<file path="config.mk">
export PLATFORM = ihp-sg13g2
export DESIGN_NAME = adc_capture_ctrl
export DESIGN_NICKNAME = d
export VERILOG_FILES = /design/src/rtl/adc_capture_pkg.sv /design/src/rtl/adc_capture_ctrl_trig_detect.sv /design/src/rtl/adc_capture_ctrl.sv
export SDC_FILE = /design/constraint.sdc
export NUM_CORES = 1
export LEC_CHECK = 0
export BUFFER_PORTS_ARGS = -buffer_cell sg13g2_buf_2
export CORE_ASPECT_RATIO = 1.1
export CORE_MARGIN = 30
export CORE_UTILIZATION = 35
export CTS_BUF_LIST = sg13g2_buf_4
export DETAILED_ROUTE_END_ITERATION = 8
export PLACE_DENSITY = 0.55
export SYNTH_ARGS = -nofsm -noshare
export SYNTH_HDL_FRONTEND = slang
export SYNTH_SLANG_ARGS = --single-unit
</file>
<file path="constraint.sdc">
create_clock -name clk -period 9.4 [get_ports clk]
set_input_delay 0.94 -clock clk [delete_from_list [all_inputs] [get_ports clk]]
set_output_delay 0.94 -clock clk [all_outputs]
set_load 0.02 [all_outputs]
</file>
<file path="src/rtl/adc_capture_pkg.sv">
// Shared trigger-mode constants, state encoding and the edge-decision helper
// for the ADC triggered capture controller.
package adc_capture_pkg;

  localparam logic [1:0] TRIG_IMMEDIATE = 2'd0;
  localparam logic [1:0] TRIG_RISING    = 2'd1;
  localparam logic [1:0] TRIG_FALLING   = 2'd2;

  typedef enum logic [1:0] {
    ST_IDLE    = 2'd0,
    ST_ARMED   = 2'd1,
    ST_CAPTURE = 2'd2
  } cap_state_t;

  // Reserved mode 3 falls into the default arm and behaves as immediate.
  function automatic logic edge_hit(
    input logic [1:0] mode,
    input logic       prev_valid,
    input logic       prev_below,
    input logic       cur_below
  );
    case (mode)
      TRIG_RISING:  edge_hit = prev_valid & prev_below & ~cur_below;
      TRIG_FALLING: edge_hit = prev_valid & ~prev_below & cur_below;
      default:      edge_hit = 1'b1;
    endcase
  endfunction

endpackage

</file>
<file path="src/rtl/adc_capture_ctrl_trig_detect.sv">
// Channel-1 level trigger: keeps the previous valid sample and flags the
// sample cycle on which the selected crossing of the signed threshold occurs.
module adc_trig_detect
  import adc_capture_pkg::*;
#(
  parameter int DATA_W = 16
) (
  input  logic                     clk,
  input  logic                     rst,
  input  logic                     i_clr,
  input  logic                     i_en,
  input  logic                     i_valid,
  input  logic [1:0]               i_mode,
  input  logic signed [DATA_W-1:0] i_level,
  input  logic signed [DATA_W-1:0] i_cur,
  output logic                     o_trig_hit
);

  logic signed [DATA_W-1:0] r_prev;
  logic                     r_prev_valid;
  logic                     w_prev_below;
  logic                     w_cur_below;

  // Previous-sample history; only sample cycles while enabled advance it.
  always_ff @(posedge clk or posedge rst) begin
    if (rst) begin
      r_prev       <= {DATA_W{1'b0}};
      r_prev_valid <= 1'b0;
    end else if (i_clr) begin
      r_prev       <= {DATA_W{1'b0}};
      r_prev_valid <= 1'b0;
    end else if (i_en && i_valid) begin
      r_prev       <= i_cur;
      r_prev_valid <= 1'b1;
    end
  end

  // Signed threshold compare and mode-dependent edge decision.
  always_comb begin
    w_prev_below = (r_prev < i_level);
    w_cur_below  = (i_cur < i_level);
    o_trig_hit   = i_en & i_valid &
                   edge_hit(i_mode, r_prev_valid, w_prev_below, w_cur_below);
  end

endmodule

</file>
<file path="src/rtl/adc_capture_ctrl.sv">
// Triggered capture controller: arms on request, waits for a channel-1 trigger,
// then writes capture_len decimated {ch1, ch2} slots to the sample FIFO.
module adc_capture_ctrl
  import adc_capture_pkg::*;
#(
  parameter int DATA_W  = 16,
  parameter int CNT_W   = 24,
  parameter int DECIM_W = 8
) (
  input  logic                  clk,
  input  logic                  reset_async,
  input  logic                  arm,
  input  logic                  abort,
  input  logic [1:0]            trig_mode,
  input  logic [DATA_W-1:0]     trig_level,
  input  logic [CNT_W-1:0]      capture_len,
  input  logic [DECIM_W-1:0]    decim,
  input  logic [DATA_W-1:0]     adc_data_1,
  input  logic [DATA_W-1:0]     adc_data_2,
  input  logic                  data_valid,
  input  logic                  fifo_prog_full,
  output logic                  fifo_wr_en,
  output logic [2*DATA_W-1:0]   fifo_din,
  output logic                  busy,
  output logic                  done,
  output logic                  overflow,
  output logic [CNT_W-1:0]      sample_count
);

  localparam logic [CNT_W-1:0]   CNT_ZERO = {CNT_W{1'b0}};
  localparam logic [CNT_W-1:0]   CNT_ONE  = {{(CNT_W-1){1'b0}}, 1'b1};
  localparam logic [DECIM_W-1:0] DEC_ZERO = {DECIM_W{1'b0}};
  localparam logic [DECIM_W-1:0] DEC_ONE  = {{(DECIM_W-1){1'b0}}, 1'b1};

  cap_state_t               r_state;
  logic [1:0]               r_mode;
  logic signed [DATA_W-1:0] r_level;
  logic [CNT_W-1:0]         r_len;
  logic [DECIM_W-1:0]       r_decim;
  logic [CNT_W-1:0]         r_slot_cnt;
  logic [DECIM_W-1:0]       r_dec_cnt;
  logic [CNT_W-1:0]         r_sample_count;
  logic [2*DATA_W-1:0]      r_din;
  logic                     r_wr_en;
  logic                     r_busy;
  logic                     r_done;
  logic                     r_overflow;

  logic                     w_trig_hit;
  logic                     w_arm_accept;
  logic                     w_armed;
  logic [CNT_W-1:0]         w_slot_next;
  logic                     w_last;
  logic                     w_dec_hit;
  logic                     w_keep;

  // Slot bookkeeping: which sample cycles consume a slot and which slot is last.
  always_comb begin
    w_arm_accept = arm & ~abort & (r_state == ST_IDLE);
    w_armed      = (r_state == ST_ARMED);
    w_slot_next  = r_slot_cnt + CNT_ONE;
    w_last       = (w_slot_next == r_len);
    w_dec_hit    = (r_dec_cnt == r_decim);
    w_keep       = ~abort &
                   ((w_armed & w_trig_hit & (r_len != CNT_ZERO)) |
                    ((r_state == ST_CAPTURE) & data_valid & w_dec_hit));
  end

  adc_trig_detect #(
    .DATA_W (DATA_W)
  ) u_trig (
    .clk        (clk),
    .rst        (reset_async),
    .i_clr      (w_arm_accept),
    .i_en       (w_armed),
    .i_valid    (data_valid),
    .i_mode     (r_mode),
    .i_level    (r_level),
    .i_cur      ($signed(adc_data_1)),
    .o_trig_hit (w_trig_hit)
  );

  // Capture FSM with registered FIFO strobe, data and status outputs.
  always_ff @(posedge clk or posedge reset_async) begin
    if (reset_async) begin
      r_state        <= ST_IDLE;
      r_mode         <= TRIG_IMMEDIATE;
      r_level        <= {DATA_W{1'b0}};
      r_len          <= CNT_ZERO;
      r_decim        <= DEC_ZERO;
      r_slot_cnt     <= CNT_ZERO;
      r_dec_cnt      <= DEC_ZERO;
      r_sample_count <= CNT_ZERO;
      r_din          <= {(2*DATA_W){1'b0}};
      r_wr_en        <= 1'b0;
      r_busy         <= 1'b0;
      r_done         <= 1'b0;
      r_overflow     <= 1'b0;
    end else begin
      r_wr_en <= 1'b0;
      if (abort) begin
        r_state <= ST_IDLE;
        r_busy  <= 1'b0;
      end else begin
        case (r_state)
          ST_IDLE: begin
            if (arm) begin
              r_mode         <= trig_mode;
              r_level        <= $signed(trig_level);
              r_len          <= capture_len;
              r_decim        <= decim;
              r_slot_cnt     <= CNT_ZERO;
              r_dec_cnt      <= DEC_ZERO;
              r_sample_count <= CNT_ZERO;
              r_done         <= 1'b0;
              r_overflow     <= 1'b0;
              r_state        <= ST_ARMED;
              r_busy         <= 1'b1;
            end
          end
          ST_ARMED: begin
            if (w_trig_hit) begin
              r_dec_cnt <= DEC_ZERO;
              // A zero-length capture finishes on the trigger itself.
              if ((r_len == CNT_ZERO) || w_last) begin
                r_done  <= 1'b1;
                r_state <= ST_IDLE;
                r_busy  <= 1'b0;
              end else begin
                r_state <= ST_CAPTURE;
              end
            end
          end
          ST_CAPTURE: begin
            if (data_valid) begin
              r_dec_cnt <= w_dec_hit ? DEC_ZERO : (r_dec_cnt + DEC_ONE);
              if (w_dec_hit && w_last) begin
                r_done  <= 1'b1;
                r_state <= ST_IDLE;
                r_busy  <= 1'b0;
              end
            end
          end
          default: begin
            r_state <= ST_IDLE;
            r_busy  <= 1'b0;
          end
        endcase

        // A kept slot always counts; prog_full turns it into a drop.
        if (w_keep) begin
          r_slot_cnt <= w_slot_next;
          if (fifo_prog_full) begin
            r_overflow <= 1'b1;
          end else begin
            r_wr_en        <= 1'b1;
            r_din          <= {adc_data_1, adc_data_2};
            r_sample_count <= r_sample_count + CNT_ONE;
          end
        end
      end
    end
  end

  assign fifo_wr_en   = r_wr_en;
  assign fifo_din     = r_din;
  assign busy         = r_busy;
  assign done         = r_done;
  assign overflow     = r_overflow;
  assign sample_count = r_sample_count;

endmodule

</file>
==> results.ini, run 1 <==
[yosys]
ys_types=34
yosysSeqAreaShare_pct=50.0
yosysMostFrequentCell=dfrbpq_1
synth_ff_type=dfrbpq_1
synth_top_cell_area_share_pct=50.0
syn_nets=969
ys_warn_count=1
netlist_area_um2=15800
ys_ff_latch=161
synth_common_cells=dfrbpq_1 (161), mux2_1 (97), o21ai_1 (73), nand2_1 (62), inv_1 (51)
syn_inst=881
synth_top_area_cell=dfrbpq_1
yosys-top-cells-area=dfrbpq_1 (50%), mux2_1 (11%), o21ai_1 (4.2%)
avgSynthCellArea_um2=17.9

[timing]
hold_viol=0
setup_viol=0
fin_crit_sh_pct=32.8
drv_fanout=1
final.setup.tns_ns=0
tightest_slew_ns=0.540
clock_skew_ns=0.00981
rsz0062_at_grt=no
max_slew_margin_pct=78.4
max_freq_ghz=0.324
slew_viol_final=0
timing.final.crit_period_ns=3.08

[floorplan]
num_tap_cells=0
die-area_um2=74200
pin_count=148
rows=58
core_um2=44300
start_util_pct=35.6
fp.dieH_um=283
fp.dieW_um=263

[place]
gp_routability_congestion=0.529
hpwlAfterDp_mm=27.0
place.port_buffers=147

[detailed_routing]
via_count=6626
ant_nets=0
first_pass_iters=4
dr_wl_metal4_um=498
drt_iter0_drc=297
wl_mm=33.8
metal2Wirelength_mm=18.5
post_drt_wl_per_cell_um=31.2
route.metal3.wl_mm=14.8
drc=0
avgViaCountPerCell=6.12

[worst_hold_path]
holdCritStartpoint=busy
min_to=busy
hold_depth=2
min_path_type=reg -> reg

[power]
p_leak_nw=1750
p_per_area_nw_per_um2=112
sw_frac_of_total_pct=22.4
p_comb_share_pct=19.4
vdd_drop_max_mv=1.81
intPower_mw=1.53
power_mw=1.98
power_switching_mw=0.442
seq_power_share_pct=62.2
clkPwrFrac_pct=18.4

[cells_and_area]
area_delta_synth_final_pct=11.5
fillCellCount=2753
drive_gt1_share_pct=18.6
num_antenna_cells=0
regArea_um2=7890
multi_input_area_um2=6910
layout.nets=1172

[cts]
clk_pin_slew_worst_paths_ns=0.04
cts_buffer_depth=3
htree_levels=5
cts_tree=done
clock_sinks=161
clk_latency_ns=0.40
cts-root-buf=buf_4
postCtsSetupRepairBufs=0
cts_buffers=49
cts_hold_buf=0
cts_resized=0

[worst_setup_path]
critical_path_class=in -> reg
r2r_cells=14
cp-start-kind=primary input
r2r-end=sample_count[4]
endpoint_kind=flip-flop
reg2reg_slack_ns=6.68
cp_max_fo=8
reg2reg_from=r_level[8]
cp_data_required_time_ns=9.68
worst-endpoint-arrival_ns=3.36

[global_routing]
antenna_found_initial=0
grt_first_pass_wirelength_mm=50.3
grt_use_total_pct=5.94
grt_pass1_vias=7110
grt_overflow=0
grt_max_degree=17

[run_status]
violations=fanout limit
status=complete, but fails checks

[run]
drv_cap=0

[power groups by stage]
stage | registers (mW) | clock network [mW] | logic (mW)
finish | 1.23 | 0.363 | 0.383
global route | 1.25 | 0.400 | 0.424
CTS | 1.23 | 0.370 | 0.390
detailed placement | 1.24 | 0 | 0.389
global placement | 1.24 | 0 | 0.387
floorplan | 1.25 | 0 | 0.254
[registers in the layout, summed over array words and instances (netlist names)]
name and cells:
fifo_din 32, r_len 24, r_slot_cnt 24, sample_count 24, r_level 16, u_trig.r_prev 16
r_dec_cnt 8, r_decim 8, r_mode 2, r_state 2, busy 1, done 1
fifo_wr_en 1, overflow 1, u_trig.r_prev_valid 1
[final cells by class]
type | count | area share [%]
inverters | 51 | 1.58
repair buffers | 213 | 10.3
clock buffers | 49 | 4.04
flip-flops and latches | 161 | 44.8
clock inverters | 1 | 0.0309
multi-input cells | 608 | 39.3
[how the worst max path moves through the flow]
stage,start,to,depth (start not counted)
after global placement,adc_data_1[8],fifo_din[8],13
after floorplan,reset_async,busy,1
after CTS,adc_data_1[8],sample_count[4],15
final,adc_data_1[8],sample_count[4],15
after global routing,adc_data_1[8],sample_count[4],15
after detailed placement,adc_data_1[8],sample_count[4],15
[stage by stage]
| step | hold slack, ns | instance area [um2] | util, % | worst slack (ns) | instances |
|---|---|---|---|---|---|
| 2_1_floorplan | 0.278 | 15800 | - | 5.51 | 881 |
| 3_3_place_gp | 0.292 | 16900 | 38.1 | 5.97 | 1033 |
| 3_5_place_dp | 0.291 | 16900 | 38.1 | 5.88 | 1033 |
| 4_1_cts | 0.307 | 17600 | 39.7 | 6.30 | 1083 |
| 5_1_grt | 0.325 | 17600 | 39.7 | 6.13 | 1083 |
| 6_report | 0.302 | 17600 | 39.7 | 6.32 | 1083 |
[cell usage in the layout, fill, tap and decap left out]
| master | instances |
|---|---|
| or2_1 | 9 |
| xnor2_1 | 30 |
| xor2_1 | 10 |
| nor2_1 | 33 |
| a21oi_1 | 14 |
| nand2b_1 | 32 |
| or3_1 | 2 |
| nand2_1 | 62 |
| nand3b_1 | 8 |
| o21ai_1 | 73 |
| a21oi_2 | 1 |
| and4_1 | 9 |
| nor3_2 | 1 |
| nor4_1 | 18 |
| inv_1 | 52 |
| nand4_1 | 15 |
| a221oi_1 | 13 |
| a21o_1 | 41 |
| nor2_2 | 2 |
| buf_2 | 147 |
| mux2_1 | 97 |
| nor4_2 | 1 |
| buf_4 | 49 |
| nor2b_1 | 38 |
| or4_1 | 2 |
| nor3_1 | 22 |
| buf_1 | 66 |
| dfrbpq_1 | 161 |
| and3_1 | 5 |
| nand3_1 | 18 |
| a22oi_1 | 27 |
| and2_1 | 25 |
[metal layers]
layer / global-route usage (%) / up-vias / part of all wire, %
Metal5: 0 / - / 0
Metal2: 14.5 / 2973 / 55
Metal1: - / 3578 / -
Metal3: 9.67 / 75 / 44
Metal4: 0.0345 / 0 / 1.5
[cells by family after synthesis]
group	Yosys count	synth area share [%]
and+or+nand+nor	302	17.5
AOI/OAI and AO/OA	169	11.4
DFF	161	50.0
buffers and inverters	112	6.27
muxes	97	11.1
xor gates and xnor gates	40	3.68
[worst max-delay path, cell delays in order]
cell,delay (ns)
buf_2,0.08
nand2b_1,0.05
nand4_1,0.17
a221oi_1,0.13
a21oi_1,0.09
a221oi_1,0.25
nand3b_1,0.18
a221oi_1,0.47
nor2_2,0.12
buf_1,0.16
buf_1,0.14
buf_1,0.16
buf_1,0.15
nor4_1,0.16
a21o_1,0.11
(Power assumes the default switching activity.)
==> run 2, diff against run 1 <==
==> constraint.sdc (replaced) <==
create_clock -name clk -period 3.1 [get_ports clk]
set_input_delay 0.31 -clock clk [delete_from_list [all_inputs] [get_ports clk]]
set_output_delay 0.31 -clock clk [all_outputs]
set_load 0.02 [all_outputs]
==> results.ini, run 2 (synthesis gave the netlist of run 1 again) <==
[global_routing]
grt.metal4_usage_pct=0
grt_overflow=0
grt_use_total_pct=6.00
antenna_found_initial=0
grt_util_metal2_pct=14.8
grt_pass1_vias=7213
grt_first_pass_wirelength_mm=51.3
busiest_layer=Metal2
grtUsagemetal3_pct=9.71
grt_max_degree=17

[detailed_routing]
metal2Wirelength_mm=18.4
first_pass_iters=4
avgViaCountPerCell=6.14
post_drt_wl_per_cell_um=31.1
route.metal3.wl_mm=14.9
drc=0
wl_mm=33.8
ant_nets=0
via_count=6690
drt_iter0_drc=299
dr_wl_metal4_um=538

[timing]
hold_viol=0
setup_viol=0
max_slew_margin_pct=84.6
rsz0062_at_grt=no
drv_fanout=1
clock_skew_ns=0.0212
fin_crit_sh_pct=78.1
tightest_slew_ns=0.387
slew_viol_final=0
timing.final.crit_period_ns=2.42
final.setup.tns_ns=0
max_freq_ghz=0.413

[place]
hpwlAfterDp_mm=27.1
dp.cells=1039
gp_routability_congestion=0.527
place.port_buffers=147

[cts]
postCtsSetupRepairBufs=0
cts_resized=0
cts-root-buf=buf_4
clk_latency_ns=0.40
cts_tree=done
clk_pin_slew_worst_paths_ns=0.04
htree_levels=5
cts_hold_buf=0
cts_buffers=49
cts_buffer_depth=3
clock_sinks=161

[worst_setup_path]
worstPathCellList=nand2b_1, nand4_1, a221oi_1, a21oi_1, a221oi_1, nand3b_1, a221oi_1, nor2_2, buf_1, buf_1, buf_1, nor4_1, a21o_1
cp_slowest_stage_delay_ns=0.28
worst_path_max_delay_cell=a221oi_1
cp-start-kind=flip-flop
worst-endpoint-arrival_ns=2.69
endpoint_kind=flip-flop
critical_path_class=reg -> reg
cp_max_fo=8
cp_data_required_time_ns=3.37

[cells_and_area]
final_common_cell=dfrbpq_1
layout.nets=1178
fillCellCount=2761
area_delta_synth_final_pct=11.9
num_antenna_cells=0
largest_reg_flops=32
drive_gt1_share_pct=19.0
finalNonFillerCells=1089
final_cell_mix=dfrbpq_1 (161), buf_2 (151), mux2_1 (97), o21ai_1 (73), buf_1 (67)

[power]
power_switching_mw=1.34
sw_frac_of_total_pct=22.4
p_comb_share_pct=19.4
p_leak_nw=1750
p_per_area_nw_per_um2=339
power_mw=5.99
vdd_drop_max_mv=5.01
intPower_mw=4.65
seq_power_share_pct=62.2
clkPwrFrac_pct=18.4

[floorplan]
num_tap_cells=0
fp.dieH_um=283
start_util_pct=35.6
fp.dieW_um=263
core_um2=44300
pin_count=148
rows=58
die-area_um2=74200

[run]
drv_cap=0

[worst_hold_path]
min_path_type=in -> reg

[run_status]
status=complete, but fails checks
violations=fanout limit

-- run 2: cell types whose count changed in the layout (fill, tap and decap cells not counted), sizes merged --
cell / previous run / this run
buf: 262 / 268
-- run 2: per-stage QoR --
step	area [um2]	util, %	hold WS, ns	worst slack, ns
after floorplan	15800	-	0.278	1.19
after global placement	17000	38.3	0.276	0.580
after detailed placement	17000	38.3	0.281	0.531
after CTS	17700	39.9	0.0488	0.633
after global routing	17700	39.9	0.0239	0.370
final	17700	39.9	0.0766	0.680
-- run 2: area by class of cell --
cell class	instances	area (um2)	area share, %
Multi-Input combinational cell	608	6910	39.1
Timing Repair Buffer	219	1880	10.6
Clock inverter	1	5.44	0.0308
Inverter	51	279	1.58
Sequential cell	161	7890	44.6
Clock buffer	49	711	4.02
-- run 2: final timing paths --
check | from | endpoint | cells after the start | slack, ns
max in group asynchronous | reset_async | r_len[8] | 6 | 2.06
hold reg to reg | overflow | overflow | 2 | 0.29
setup / recovery | r_level[8] | r_slot_cnt[9] | 13 | 0.68
setup reg to reg | r_level[8] | r_slot_cnt[9] | 13 | 0.68
hold / removal | capture_len[12] | r_len[12] | 3 | 0.08
min in group asynchronous | reset_async | r_decim[0] | 2 | 0.13
-- run 2: worst max-delay path: cells and delay by family (launching register included) --
family | cells | cell delay (ns)
AO/OA/AOI/OAI | 5 | 0.85
AND/OR/NAND/NOR | 5 | 0.75
buffers and inverters | 3 | 0.48
flip-flops | 1 | 0.22
-- run 2: power groups by stage --
stage / Sequential, mW / Combinational, mW / Clock [mW]
finish: 3.72 / 1.16 / 1.10
global placement: 3.76 / 1.17 / 0
floorplan: 3.78 / 0.769 / 0
CTS: 3.73 / 1.18 / 1.13
global route: 3.78 / 1.28 / 1.22
detailed placement: 3.76 / 1.18 / 0
-- run 2: routing by layer --
layer   up-vias  part of all wire [%]
Metal5        -                     0
Metal4        0                   1.6
Metal3       78                    44
Metal2     3021                    54
Metal1     3591                     -
==> run 3, diff against run 2 <==
--- a/config.mk
+++ b/config.mk
@@ -5,13 +5,14 @@
 export SDC_FILE = /design/constraint.sdc
 export NUM_CORES = 1
 export LEC_CHECK = 0
+export ABC_AREA = 1
 export BUFFER_PORTS_ARGS = -buffer_cell sg13g2_buf_2
 export CORE_ASPECT_RATIO = 1.1
 export CORE_MARGIN = 30
 export CORE_UTILIZATION = 35
 export CTS_BUF_LIST = sg13g2_buf_4
 export DETAILED_ROUTE_END_ITERATION = 8
-export PLACE_DENSITY = 0.55
+export PLACE_DENSITY = 0.56
 export SYNTH_ARGS = -nofsm -noshare
 export SYNTH_HDL_FRONTEND = slang
 export SYNTH_SLANG_ARGS = --single-unit
==> constraint.sdc (replaced) <==
create_clock -name clk -period 2.42 [get_ports clk]
set_input_delay 0.242 -clock clk [delete_from_list [all_inputs] [get_ports clk]]
set_output_delay 0.242 -clock clk [all_outputs]
set_load 0.02 [all_outputs]
==> results.ini, run 3 <==
[detailed_routing]
drc=0
first_pass_iters=4
wl_mm=32.5
drt_iter0_drc=285
via_count=7228
post_drt_wl_per_cell_um=24.6
ant_nets=0
avgViaCountPerCell=5.48

[worst_setup_path]
cp_slowest_stage_delay_ns=0.19
worstPathCellList=nand3_1, nor2_2, nand3_1, nor2_2, nand3_1, nor2_2, nand3_1, nor2_2, nand3_1, nand2b_2, nor2_2, nand3_1, nor2_2, nand3_1, nor2_2, nand2_2, o21ai_1, nand2_1, nand2_2
critical_path_class=reg -> reg
cp_data_required_time_ns=2.69
crit_buf_inv=0
cp_max_fo=3
worst-endpoint-arrival_ns=2.59
endpoint_kind=flip-flop
cp-start-kind=flip-flop
cpLargestDelayFamily=simple AND/OR/NAND/NOR gates
worst_path_max_delay_cell=dfrbpq_2

[timing]
drv_fanout=1
max_slew_margin_pct=88.6
fin_crit_sh_pct=95.7
tightest_slew_ns=0.287
timing.final.crit_period_ns=2.32
slew_viol_final=0
rsz0062_at_grt=yes
hold_viol=0
setup_viol=0
max_freq_ghz=0.432
clock_skew_ns=0.0154

[floorplan]
start_util_pct=35.6
rows=56
die-area_um2=70300
num_tap_cells=0
pin_count=148
fp.dieH_um=275
core_um2=41400
fp.dieW_um=256

[cells_and_area]
fin_area_um2=18600
largest_reg_flops=32
num_antenna_cells=0
final_common_cell=buf_2
drive_gt1_share_pct=20.0
final_cell_mix=buf_2 (170), nand2_1 (166), dfrbpq_1 (157), inv_1 (127), buf_1 (127)
fillCellCount=2578
final_util_pct=45.1
area_delta_synth_final_pct=26.5
finalNonFillerCells=1318
layout.nets=1407

[place]
place_area_um2=16900
hpwlAfterDp_mm=25.6
place.port_buffers=147
dp.cells=1201
gp_routability_congestion=0.543

[yosys]
synth_ff_type=dfrbpq_1
synth_top_area_cell=dfrbpq_1
synth_common_cells=nand2_1 (178), dfrbpq_1 (161), inv_1 (129), o21ai_1 (113), nor2_1 (77)
ys_ff_latch=161
synth_top_cell_area_share_pct=53.5
syn_nets=1040
ys_warn_count=1
avgSynthCellArea_um2=15.5
yosysMostFrequentCell=nand2_1
syn_inst=952
ys_types=27
yosysSeqAreaShare_pct=53.5
netlist_area_um2=14700
yosys-top-cells-area=dfrbpq_1 (54%), nand2_1 (8.8%), o21ai_1 (7.0%)

[run_status]
status=complete, but fails checks
violations=fanout limit

[run]
drv_cap=0

[cts]
cts_buffers=49
clk_latency_ns=0.39
cts-root-buf=buf_4
clock_sinks=161
cts_tree=done
htree_levels=5
cts_buffer_depth=3
clk_pin_slew_worst_paths_ns=0.04

[global_routing]
antenna_found_initial=0
grt_max_degree=17
grt_use_total_pct=5.97
grt_first_pass_wirelength_mm=48.9
grt_overflow=0
grt_pass1_vias=7481

[power]
p_leak_nw=1500
power_mw=8.71
p_per_area_nw_per_um2=467
vdd_drop_max_mv=13.5

[worst_hold_path]
min_path_type=in -> reg

[run 3: changes by cell type in the layout (fill, tap and decap cells not counted), sizes merged, moves of 35 or more]
cell	change
dlygate4sd3	+49
buf	+83
mux2	-60
nor2	+49
inv	+78
nand2	+118
nand3	+35
a21o	-41
o21ai	+40
[run 3: power breakdown]
group / switching [mW] / total, mW / internal (mW)
combinational: 1.17 / 2.13 / 0.953
sequential: 0.366 / 5.18 / 4.81
clock: 0.658 / 1.40 / 0.741
total: 2.20 / 8.71 / 6.51
[run 3: cells by family (layout without fill, tap and decap cells)]
group / Yosys count / in the layout / share of synthesized area [%]
AO/OA/AOI/OAI: 169 / 169 / 10.8
XOR/XNOR: 31 / 31 / 3.05
buffers and inverters: 164 / 530 / 6.64
flip-flops: 161 / 161 / 53.5
multiplexers: 37 / 37 / 4.56
AND/OR/NAND/NOR: 390 / 390 / 21.4
[run 3: stage by stage]
| stage | TNS, ns | hold slack [ns] | setup slack (ns) |
|---|---|---|---|
| 2_1_floorplan | 0 | 0.268 | 0.195 |
| 3_3_place_gp | 0 | 0.280 | 0.0949 |
| 3_5_place_dp | 0 | 0.280 | 0.0464 |
| 4_1_cts | 0 | 0.00113 | 0.0828 |
| 5_1_grt | -0.291 | 0.0000800 | -0.0841 |
| 6_report | 0 | 0.0419 | 0.104 |
[run 3: timing repair]
action | in CTS | in global routing
hold buffers | 15 | 34
endpoints found under the setup margin | 0 | 65
setup buffers | 0 | 18
gates resized for setup | 0 | 31
hold endpoints to repair | 15 | 34
[run 3: layout make-up]
type	instances	area (um2)	share of cell area [%]
clock buffer	49	711	3.82
clock inverter	1	5.44	0.0292
multi-input combinational	627	5970	32.0
timing repair buffer	351	3350	18.0
inverter	129	708	3.80
sequential	161	7890	42.3
[run 3: worst paths after layout]
kind | start | endpoint | slack (ns) | cells past startpoint
setup / recovery | sample_count[0] | sample_count[23] | 0.10 | 19
hold / removal | capture_len[19] | r_len[19] | 0.04 | 3
setup reg to reg | sample_count[0] | sample_count[23] | 0.10 | 19
hold reg to reg | r_slot_cnt[21] | r_slot_cnt[21] | 0.29 | 2
max in group asynchronous | reset_async | sample_count[11] | 1.51 | 6
min in group asynchronous | reset_async | r_level[11] | 0.15 | 2
[run 3: routing by layer]
| metal | vias up | routed length (um) | GRT usage (%) |
|---|---|---|---|
| Metal4 | 0 | 688 | 0.0364 |
| Metal1 | 3975 | - | - |
| Metal3 | 73 | 14100 | 9.67 |
| Metal5 | - | 0 | 0 |
| Metal2 | 3180 | 17600 | 14.6 |
[run 3: worst min-delay path: stages]
cell and delay, ns:
buf_2 0.06, nand2_1 0.05, o21ai_1 0.05
